**src/rtl/usb_tx_pkg.sv**
```systemverilog
// Shared types and constants for the USB full-speed transmit encoder.
package usb_tx_pkg;

    typedef enum logic [2:0] {
        ST_IDLE,
        ST_DATA,
        ST_STUFF,
        ST_EOP_SE0,
        ST_EOP_J
    } state_t;

    // Line symbols as {D+, D-}
    localparam logic [1:0] LINE_J   = 2'b10;
    localparam logic [1:0] LINE_K   = 2'b01;
    localparam logic [1:0] LINE_SE0 = 2'b00;

    localparam int CLKS_PER_BIT_DEF = 8;
    localparam logic [2:0] ONES_MAX = 3'd6;

    function automatic logic [1:0] nrzi_toggle(input logic [1:0] line);
        return (line == LINE_J) ? LINE_K : LINE_J;
    endfunction

endpackage

```
**src/rtl/usb_tx_bit_timer.sv**
```systemverilog
// Bit-period timer: counts 0..CLKS_PER_BIT-1 and strobes bit_end on the last clock.
module usb_tx_bit_timer #(
    parameter int CLKS_PER_BIT = 8
) (
    input  logic clk,
    input  logic rst,
    input  logic clear,
    output logic bit_end
);

    localparam int CNT_W = (CLKS_PER_BIT > 2) ? $clog2(CLKS_PER_BIT) : 1;
    localparam logic [CNT_W-1:0] LAST = CNT_W'(CLKS_PER_BIT - 1);

    logic [CNT_W-1:0] count_q;

    assign bit_end = (count_q == LAST);

    always_ff @(posedge clk or posedge rst) begin
        if (rst) begin
            count_q <= '0;
        end else if (clear || bit_end) begin
            count_q <= '0;
        end else begin
            count_q <= count_q + 1'b1;
        end
    end

endmodule

```
**src/rtl/usb_tx_encoder.sv**
```systemverilog
// USB full-speed TX bit encoder: paces the serial stream, bit-stuffs, NRZI-encodes
// and drives D+/D- including EOP. Generates shift_enable for the upstream shift register.
module usb_tx_encoder
    import usb_tx_pkg::*;
#(
    parameter int CLKS_PER_BIT = CLKS_PER_BIT_DEF
) (
    input  logic clk,
    input  logic rst,
    input  logic tx_start,
    input  logic tx_last,
    input  logic serial_in,
    output logic shift_enable,
    output logic byte_done,
    output logic dplus_out,
    output logic dminus_out,
    output logic tx_busy,
    output logic tx_done
);

    state_t     state_q, state_nxt;
    logic [1:0] line_q, line_nxt;
    logic [2:0] ones_q, ones_nxt, ones_base;
    logic [2:0] bit_cnt_q, bit_cnt_nxt;
    logic       eop_q, eop_nxt;
    logic       se0_half_q, se0_half_nxt;
    logic       tx_done_nxt;
    logic       take_data;
    logic       bit_end;

    // Timer is parked at 0 while idle so tx_start always begins a fresh period
    usb_tx_bit_timer #(
        .CLKS_PER_BIT(CLKS_PER_BIT)
    ) u_bit_timer (
        .clk    (clk),
        .rst    (rst),
        .clear  (state_q == ST_IDLE),
        .bit_end(bit_end)
    );

    assign shift_enable = take_data;
    assign byte_done    = take_data && (bit_cnt_q == 3'd7);
    assign dplus_out    = line_q[1];
    assign dminus_out   = line_q[0];
    assign tx_busy      = (state_q != ST_IDLE);
    assign ones_base    = (state_q == ST_IDLE) ? 3'd0 : ones_q;

    always_comb begin
        state_nxt    = state_q;
        line_nxt     = line_q;
        ones_nxt     = ones_q;
        bit_cnt_nxt  = bit_cnt_q;
        eop_nxt      = eop_q;
        se0_half_nxt = se0_half_q;
        tx_done_nxt  = 1'b0;
        take_data    = 1'b0;

        case (state_q)
            ST_IDLE: begin
                if (tx_start) take_data = 1'b1;
            end
            ST_DATA: begin
                if (bit_end) begin
                    if (ones_q == ONES_MAX) begin
                        state_nxt = ST_STUFF;
                        line_nxt  = nrzi_toggle(line_q);
                        ones_nxt  = 3'd0;
                    end else if (eop_q) begin
                        state_nxt    = ST_EOP_SE0;
                        line_nxt     = LINE_SE0;
                        se0_half_nxt = 1'b0;
                    end else begin
                        take_data = 1'b1;
                    end
                end
            end
            ST_STUFF: begin
                if (bit_end) begin
                    if (eop_q) begin
                        state_nxt    = ST_EOP_SE0;
                        line_nxt     = LINE_SE0;
                        se0_half_nxt = 1'b0;
                    end else begin
                        take_data = 1'b1;
                    end
                end
            end
            ST_EOP_SE0: begin
                if (bit_end) begin
                    if (se0_half_q) begin
                        state_nxt = ST_EOP_J;
                        line_nxt  = LINE_J;
                    end else begin
                        se0_half_nxt = 1'b1;
                    end
                end
            end
            ST_EOP_J: begin
                if (bit_end) begin
                    state_nxt   = ST_IDLE;
                    eop_nxt     = 1'b0;
                    tx_done_nxt = 1'b1;
                end
            end
            default: begin
                state_nxt = ST_IDLE;
                line_nxt  = LINE_J;
            end
        endcase

        // A data bit: 0 toggles the line, 1 holds it and extends the run of ones
        if (take_data) begin
            state_nxt   = ST_DATA;
            line_nxt    = serial_in ? line_q : nrzi_toggle(line_q);
            ones_nxt    = serial_in ? (ones_base + 3'd1) : 3'd0;
            bit_cnt_nxt = bit_cnt_q + 3'd1;
            if ((bit_cnt_q == 3'd7) && tx_last) eop_nxt = 1'b1;
        end
    end

    always_ff @(posedge clk or posedge rst) begin
        if (rst) begin
            state_q    <= ST_IDLE;
            line_q     <= LINE_J;
            ones_q     <= 3'd0;
            bit_cnt_q  <= 3'd0;
            eop_q      <= 1'b0;
            se0_half_q <= 1'b0;
            tx_done    <= 1'b0;
        end else begin
            state_q    <= state_nxt;
            line_q     <= line_nxt;
            ones_q     <= ones_nxt;
            bit_cnt_q  <= bit_cnt_nxt;
            eop_q      <= eop_nxt;
            se0_half_q <= se0_half_nxt;
            tx_done    <= tx_done_nxt;
        end
    end

endmodule

```
**config.mk**
```make
export PLATFORM = asap7
export DESIGN_NAME = usb_tx_encoder
export DESIGN_NICKNAME = d
export VERILOG_FILES = /design/src/rtl/usb_tx_pkg.sv /design/src/rtl/usb_tx_bit_timer.sv /design/src/rtl/usb_tx_encoder.sv
export SDC_FILE = /design/constraint.sdc
export NUM_CORES = 1
export LEC_CHECK = 0
export ABC_AREA = 0
export CAP_MARGIN = 15
export CORE_ASPECT_RATIO = 0.6
export CORE_UTILIZATION = 50
export CORNER = BC
export DETAILED_ROUTE_END_ITERATION = 6
export DONT_BUFFER_PORTS = 1
export MAX_ROUTING_LAYER = M5
export PLACE_DENSITY = 0.68
export SLEW_MARGIN = 20
export SYNTH_ARGS = -nofsm -noshare
export SYNTH_HDL_FRONTEND = slang
export SYNTH_SLANG_ARGS = --single-unit
```
**constraint.sdc**
```tcl
# times in ps, capacitances in fF
create_clock -name clk -period 280 [get_ports clk]
set_clock_uncertainty 5 [all_clocks]
set_input_delay 14 -clock clk [delete_from_list [all_inputs] [get_ports clk]]
set_output_delay 14 -clock clk [all_outputs]
set_load 1 [all_outputs]
```
==> results of run 1 <==
==> final cells by class <==
type                    instances  area (um^2)
well taps                      30        0.875
fillers                       164         11.2
multi-input cells              71         7.48
clock buffers                   4        0.452
tie cells                      17        0.744
repair buffers                  8        0.583
flip-flops and latches         17         6.44
inverters                      18        0.831
==> kinds of logic after synthesis <==
logic type | Yosys count
DFF | 17
and+or+nand+nor | 38
other | 1
xor gates and xnor gates | 4
buffers and inverters | 23
AOI/OAI and AO/OA | 29
==> power by group through the flow <==
| stage | clock network, mW | logic [mW] | registers [mW] |
|---|---|---|---|
| detailed placement | 0 | 0.260 | 0.196 |
| global route | 0.0713 | 0.277 | 0.197 |
| finish | 0.0685 | 0.267 | 0.193 |
| global placement | 0 | 0.259 | 0.194 |
| CTS | 0.0694 | 0.266 | 0.193 |
| floorplan | 0 | 0.283 | 0.166 |
==> layout by cell type, fill, tap and decap left out, drive strengths merged <==
master	count
AND2	6
AND3	7
AND4	4
AO21	12
AO22	1
AO221	1
AO32	1
AOI21	3
AOI211	1
BUF	12
DFFASRHQN	17
INV	18
NAND2	6
NOR2	5
NOR3	1
OA21	2
OA211	4
OA31	1
OAI21	3
OR2	2
OR3	4
OR4	1
OR5	2
TIEHI	17
XNOR2	1
XOR2	3
==> stage by stage <==
| step | cells | setup WS, ps |
|---|---|---|
| floorplan | 128 | 74.4 |
| global placement | 153 | 53.3 |
| detailed placement | 153 | 47.8 |
| CTS | 165 | 38.9 |
| global route | 165 | 32.6 |
| finish | 165 | 39.3 |
==> final timing paths <==
path	to	slack, ps	cells past startpoint
setup / recovery	byte_done	39	5
hold / removal	line_q[0]$_DFFE_PP0P_	4	4
setup reg to reg	ones_q[1]$_DFFE_PP0P_	43	7
hold reg to reg	ones_q[2]$_DFFE_PP0P_	43	1
max in group asynchronous	state_q[0]$_DFFE_PP0P_	220	5
min in group clk	eop_q$_DFF_PP0_	11	4
==> critical path, delay by kind of cell (launching register included) <==
| family | cells | cell delay [ps] |
|---|---|---|
| AO/OA/AOI/OAI | 2 | 48 |
| XOR/XNOR | 1 | 23 |
| flip-flops | 1 | 71 |
| AND/OR/NAND/NOR | 2 | 45 |
==> registers in the layout, indices dropped and copies added (netlist names) <==
register             cells
se0_half_q               1
tx_done                  1
line_q                   2
bit_cnt_q                3
u_bit_timer.count_q      3
state_q                  3
eop_q                    1
ones_q                   3
==> layer usage <==
| layer | up-vias | global-route usage (%) | wire length, um |
|---|---|---|---|
| M2 | 616 | 13.9 | 105 |
| M4 | 13 | 2.35 | 29 |
| M5 | 0 | 0.893 | 6 |
| M7 | - | - | 0 |
| M6 | 0 | - | 0 |
| M1 | 406 | - | - |
| M3 | 84 | 11.2 | 125 |
==> repair_timing <==
item,CTS,global route
gates resized for setup,0,0
hold buffers,8,0
endpoints found under the hold margin,20,0
==> metrics.txt, run 1 <==
status finished clean; Yosys top cell by area DFFASRHQNx1; clock power share 12.9%; crit path max fanout 9; total number of vias 1119; Worst EP required 261 ps; Core Box Area 28.6 um^2; leakage approximately 8.2 nW; FFs w/ async S/R, synth 100%; Max Cap Violations 0; Max Fclk around 4200 MHz; largest net degree at the start of global routing 14; Compound-Gate Fraction of Synth Area 21.0%; global route total overflow 0; Synth-to-Final Area Change 13.6%; Max Slew Vio Count 0; Peak VDD IR 0.00577 V; Max clock buf depth 2; Synth top cells by count 17 x DFFASRHQNx1, 17 x INVx1, 12 x AO21x1; Final Wtd Congestion 0.579; xor-xnor portion of the synthesized cell area 4.28%; Pwr Density 30400 nW/um^2; TritonCTS Buffers 3; Top FF cell, synth DFFASRHQNx1; Synth area leaders DFFASRHQNx1 42%, AO21x1 6.9%, INVx1 4.9%, AND3x1 4.0%, NAND2x1 3.4%; first-pass GRT wire length between 400 and 500 um; slowest CP cell DFFASRHQNx1; RSZ-0062 raised after global routing false; CP Data Arrival Time 222 ps; boundary pin count 11; combinational power share 50.5%; Post-CTS Setup Inserts 0; Slew HR 76.8%; starting density of the core between 50% and 60%; hold slack 3.65 ps; Die X 9.15 um; final setup fails 0; top-area cell type share of the netlist area 42.1%; GRT Total Usage approximately 7.6%; total power 529 uW; FF+latch count, synth 17; critical path startpoint category flip-flop; htree depth 1; crit path cell chain XOR2x1, OA31x2, AOI21x1, OR3x1, NOR2x1; CTS tree done; min Tclk post-route 241 ps; CP endpoint kind output port; DRT antenna net count 0; Simple-Gate Fraction of Synth Area 23.5%; WL/cell roughly 1.6 um; nets@finish 141; post-layout util 60.8%; NetSw 218 uW; largest family of logic cells by synthesized area simple AND/OR/NAND/NOR gates; FP Rows 15; Final period util 86.0%; Net Sw Frac roughly 41%; area post-placement 16.4 um^2; post-DP HPWL 197 um; Yosys cell types 32; Clk Latency, worst-skew pair around 33 ps; Int Pwr 311 uW; Synth Instances 112; root buf cell BUFx2; Setup CP Type reg2out; sequential share of the synthesized area between 40% and 50%; drc violations 0; die area roughly 58 um^2; Yosys warnings 1; Reg clk slew, reported paths 23 ps; crit path launch state_q[0]$_DFFE_PP0P_; Post-Synthesis Cell Area 15.3 um^2; vias in the first global route between 900 and 1k; setup TNS 0 ps; Crit Reg-Reg Startpoint state_q[1]$_DFFE_PP0P_; height of the chip 6.29 um; Worst Max-Slew Pin Slew 74.2 ps; diode count 0; layout cell share with drive strength beyond 1 24.4%; # clock sinks 17; adder-cell share of the synthesized area 0%; fin area between 15 and 20 um^2; initial DRC count 24; IO Port Bufs 0; Avg Cell Area, Syn 0.137 um^2; Via density between 6 and 7; final hold vios 0; max incr delay on CP 71 ps; sequential power share a little over a third; worst min path class in2async; DRT Wirelength 267 um; Pre-antenna DRT Iters 2
Note: power is estimated with default switching activity, not from simulation.
==> run 2, diff against run 1 <==
--- a/config.mk
+++ b/config.mk
@@ -12,7 +12,6 @@
 export CORNER = BC
 export DETAILED_ROUTE_END_ITERATION = 6
 export DONT_BUFFER_PORTS = 1
-export MAX_ROUTING_LAYER = M5
 export PLACE_DENSITY = 0.68
 export SLEW_MARGIN = 20
 export SYNTH_ARGS = -nofsm -noshare
==> run 2 against run 1 <==
Count of clock-buffer cells in the layout unchanged. Critical path depth unchanged. Utilization increased by 0.25 points. Sequential cell count unchanged. Total power about the same. Global-route usage decreased by 1.6 points.
==> metrics.txt, run 2 (synthesized netlist as in run 1, its figures left out) <==
Most Used Layer, Global Route M2; global route total overflow 0 (unchanged); drc violations 0 (unchanged); FP Rows 15 (unchanged); worst reg-to-reg path cell count 7 (unchanged); Max Fclk 4140 MHz (-0.23%); DRT antenna net count 0 (unchanged); dpl ws 48.5 ps (+0.730 ps); total power 529 uW (about the same); Max clock buf depth 2 (unchanged); commonest cells after routing, fill and taps aside 17 x INVx1, 17 x DFFASRHQNx1, 17 x TIEHIx1; min Tclk post-route 241 ps (+0.566 ps); first-pass GRT wire length 443 um (+0.23%); Peak VDD IR 0.00483 V (-16%); vias in the first global route 966 (-0.51%); post-layout util 61.0% (+0.25 points); post-DP HPWL 199 um (+1.1%); Die X 9.15 um (unchanged); Clk Latency, worst-skew pair 34 ps (about the same); CP Data Arrival Time 222 ps (about the same); nets@finish 142 (+0.71%); Pre-antenna DRT Iters 2 (unchanged); largest net degree at the start of global routing 17 (+3); Slew HR 76.4% (-0.41 points); critical path startpoint category flip-flop; GRT M2 Usage 14.9% (+0.99 points); final setup fails 0 (unchanged); # clock sinks 17 (unchanged); boundary pin count 11 (unchanged); flop2flop setup slack 43 ps (about the same); Pwr Density 30300 nW/um^2 (-0.41%); diode count 0 (unchanged); Post-CTS Setup Inserts 0 (unchanged); M4 usage 2.35% (unchanged); IO Port Bufs 0 (unchanged); worst min path class in2async; CTS tree done; initial DRC count 22 (-8.3%); post-CTS sizing 0 (unchanged); fillers 158 (-3.7%); height of the chip 6.29 um (unchanged); TritonCTS Buffers 3 (unchanged); Max Cap Violations 0 (unchanged); Final period util 86.2% (+0.20 points); Reg clk slew, reported paths 23 ps (about the same); total number of vias 1089 (-2.7%); GRT Total Usage 5.97% (-1.6 points); Core Box Area 28.6 um^2 (unchanged); die area 57.5 um^2 (unchanged); root buf cell BUFx2; RSZ-0062 raised after global routing false; Via density 6.56 (-3.3%); WL/cell 1.63 um (+0.51%); hold slack 5.06 ps (+1.41 ps); Max Slew Vio Count 0 (unchanged); htree depth 1 (unchanged); hold_buf cts 9 (+1); Synth-to-Final Area Change 14.1%; starting density of the core 53.5% (unchanged); Worst EP required 261 ps (about the same); crit path max fanout 9 (unchanged); CP endpoint kind output port; DRT Wirelength 270 um (+1.1%); leakage 8.23 nW (+0.53%); final setup margin 38.7 ps (-0.566 ps); Worst Max-Slew Pin Slew 75.5 ps (+1.32 ps); M3 GRT Util 10.9% (-0.38 points); final hold vios 0 (unchanged); setup TNS 0 ps (unchanged); layout cell share with drive strength beyond 1 25.0% (+0.56 points); status finished clean; Setup CP Type reg2out; Final Wtd Congestion 0.517 (-11%)
run 2: layout make-up:
class	count	area [um^2]	share of cell area (%)
clock buffers	4	0.452	2.59
inverters	18	0.831	4.75
multi-input cells	71	7.48	42.8
flip-flops and latches	17	6.44	36.9
well taps	30	0.875	5.00
tie cells	17	0.744	4.25
repair buffers	9	0.656	3.75
run 2: layer usage:
layer  vias up  routed length [um]
M7           -                   0
M6           0                   0
M5           0                   6
M4           8                  27
M3          70                 121
M2         603                 114
M1         408                   -
run 2: metrics by stage:
stage          cells  cell area (um^2)
2_1_floorplan    128              16.0
5_1_grt          166              17.5
6_report         166              17.5
4_1_cts          166              17.5
3_5_place_dp     153              16.4
3_3_place_gp     153              16.4
run 2: worst paths after layout:
| kind | endpoint | start |
|---|---|---|
| max | byte_done | state_q[0]$_DFFE_PP0P_ |
| min | line_q[1]$_DFFE_PP1P_ | rst |
| max reg2reg | line_q[0]$_DFFE_PP0P_ | state_q[0]$_DFFE_PP0P_ |
| min reg2reg | ones_q[2]$_DFFE_PP0P_ | ones_q[2]$_DFFE_PP0P_ |
| max in group asynchronous | state_q[2]$_DFFE_PP0P_ | rst |
| min in group clk | eop_q$_DFF_PP0_ | tx_last |
run 2: critical path: stages (launching register included):
cell         delay, ps
DFFASRHQNx1         71
XOR2x1              23
OA31x2              27
AOI21x1             20
OR3x1               32
NOR2x1              13
run 2: power by group:
group / total, mW / internal [mW] / switching, mW
registers: 0.193 / 0.134 / 0.0590
logic: 0.268 / 0.138 / 0.129
clock network: 0.0686 / 0.0385 / 0.0300
total: 0.529 / 0.311 / 0.218
==> run 3, diff against run 2 <==
--- a/config.mk
+++ b/config.mk
@@ -10,6 +10,7 @@
 export CORE_ASPECT_RATIO = 0.6
 export CORE_UTILIZATION = 50
 export CORNER = BC
+export CTS_BUF_LIST = BUFx16f_ASAP7_75t_R
 export DETAILED_ROUTE_END_ITERATION = 6
 export DONT_BUFFER_PORTS = 1
 export PLACE_DENSITY = 0.68
==> run 3 against run 2 <==
Count of clock-buffer cells in the layout fell by 1. Fmax rose by 2.3%. Global-route usage barely moved. Wire length fell by 1.5%. Cell count fell by 3.6%. Non-clock buffer count fell by 6. Cell area rose by 0.75%. Sequential power barely moved. Combinational power barely moved. Clock power rose by 100%. Critical path type is now reg2reg.
==> metrics.txt, run 3 (synthesized netlist as in run 1, its figures left out) <==
status finished clean; critical path startpoint category flip-flop; CP endpoint kind flip-flop; Die X 9.15 um (unchanged); height of the chip 6.29 um (unchanged); worst reg-to-reg path cell count 7 (unchanged); Worst Max-Slew Pin Slew 109 ps (+33.3 ps); RR Endpoint eop_q$_DFF_PP0_; drc violations 0 (unchanged); Final Wtd Congestion 0.517 (unchanged); crit path max fanout 9 (unchanged); initial DRC count 15 (-32%); Pwr Density 34000 nW/um^2 (+12%); hold_buf cts 3 (-6); diode count 0 (unchanged); Core Box Area 28.6 um^2 (unchanged); DRT antenna net count 0 (unchanged); Peak VDD IR 0.00830 V (+72%); FP Rows 15 (unchanged); Via density 6.54 (-0.35%); leakage 8.62 nW (+4.8%); largest net degree at the start of global routing 18 (+1); Max Slew Vio Count 0 (unchanged); worst min path class in2async; Max clock buf depth 2 (unchanged); Max Cap Violations 0 (unchanged); die area 57.5 um^2 (unchanged); Max Fclk 4240 MHz (+2.3%); FF+latch area 6.44 um^2 (unchanged); global route total overflow 0 (unchanged); final hold vios 0 (unchanged); # clock sinks 17 (unchanged); Reg clk slew, reported paths 8 ps (-15 ps); TritonCTS Buffers 3 (unchanged); CTS tree done; GRT Total Usage 6.00% (+0.033 points); root buf cell BUFx16f; Clk Latency, worst-skew pair 28 ps (-6 ps); min Tclk post-route 236 ps (-5.50 ps); post-layout util 61.5% (+0.46 points); DRT Wirelength 266 um (-1.5%); Pre-antenna DRT Iters 2 (unchanged); Synth-to-Final Area Change 14.9%; WL/cell 1.66 um (+2.2%); post-DP HPWL 199 um (unchanged); commonest cells after routing, fill and taps aside 17 x INVx1, 17 x DFFASRHQNx1, 17 x TIEHIx1; first-pass GRT wire length 437 um (-1.4%); htree depth 1 (unchanged); Final period util 84.2% (-2.0 points); Slew HR 66.0% (-10 points); final setup fails 0 (unchanged); IO Port Bufs 0 (unchanged); Worst EP required 290 ps (+29 ps); layout cell share with drive strength beyond 1 21.5% (-3.5 points); boundary pin count 11 (unchanged); RSZ-0062 raised after global routing false; nets@finish 136 (-4.2%); Multi-input gate area 7.48 um^2 (unchanged); Crit Reg-Reg Startpoint state_q[0]$_DFFE_PP0P_; Setup CP Type reg2reg; total number of vias 1046 (-3.9%); Post-CTS Setup Inserts 0 (unchanged); post-CTS sizing 0 (unchanged); fillers 152 (-3.8%); starting density of the core 53.5% (unchanged); setup TNS 0 ps (unchanged); flop2flop setup slack 44 ps (about the same); vias in the first global route 930 (-3.7%); CP Data Arrival Time 245 ps (+23 ps)
==> run 3: worst max-delay path, cell delays in order, from the launching register on <==
cell and delay, ps:
DFFASRHQNx1 67, XOR2x1 24, OA31x2 28, AOI21x1 20, OR3x1 32, NOR2x1 13, AO22x1 19, BUFx2 13
==> run 3: how the worst max path moves through the flow <==
stage / endpoint / slack, ps / from
detailed placement: line_q[0]$_DFFE_PP0P_ / 48 / state_q[0]$_DFFE_PP0P_
floorplan: line_q[0]$_DFFE_PP0P_ / 74 / state_q[0]$_DFFE_PP0P_
global route: eop_q$_DFF_PP0_ / 38 / state_q[0]$_DFFE_PP0P_
CTS: eop_q$_DFF_PP0_ / 45 / state_q[0]$_DFFE_PP0P_
finish: eop_q$_DFF_PP0_ / 44 / state_q[0]$_DFFE_PP0P_
global placement: ones_q[1]$_DFFE_PP0P_ / 53 / state_q[0]$_DFFE_PP0P_
==> run 3: cell type report <==
type	instances	share of cell area (%)
multi-input combinational	71	42.5
sequential	17	36.6
clock buffer	3	5.46
tap	30	4.97
inverter	18	4.72
tie	17	4.22
timing repair buffer	3	1.24
clock inverter	1	0.331
==> run 3: metal layers <==
metal	share of wire, %	vias to the layer above	routed length, um	global-route usage (%)
M1	-	397	-	-
M2	42	572	112	14.4
M3	42	65	113	10.2
M4	11	12	29	2.70
M5	3.8	0	10	2.31
M6	0	0	0	0
M7	0	-	0	0
==> run 3: power breakdown <==
| group | internal [mW] | switching, mW | leakage [nW] |
|---|---|---|---|
| clock | 0.0988 | 0.0398 | 1.01 |
| combinational | 0.137 | 0.129 | 5.71 |
| sequential | 0.136 | 0.0591 | 1.89 |
==> run 3: stage by stage <==
stage               setup WS [ps]  total power, mW  cells  hold slack [ps]  area [um^2]
floorplan                    74.4            0.449    128             12.7         16.0
global placement             53.4            0.453    153             13.0         16.4
detailed placement           48.5            0.457    153             13.1         16.4
CTS                          45.5            0.598    160             6.21         17.6
global route                 37.7            0.616    160             6.41         17.6
finish                       44.2            0.599    160             5.65         17.6
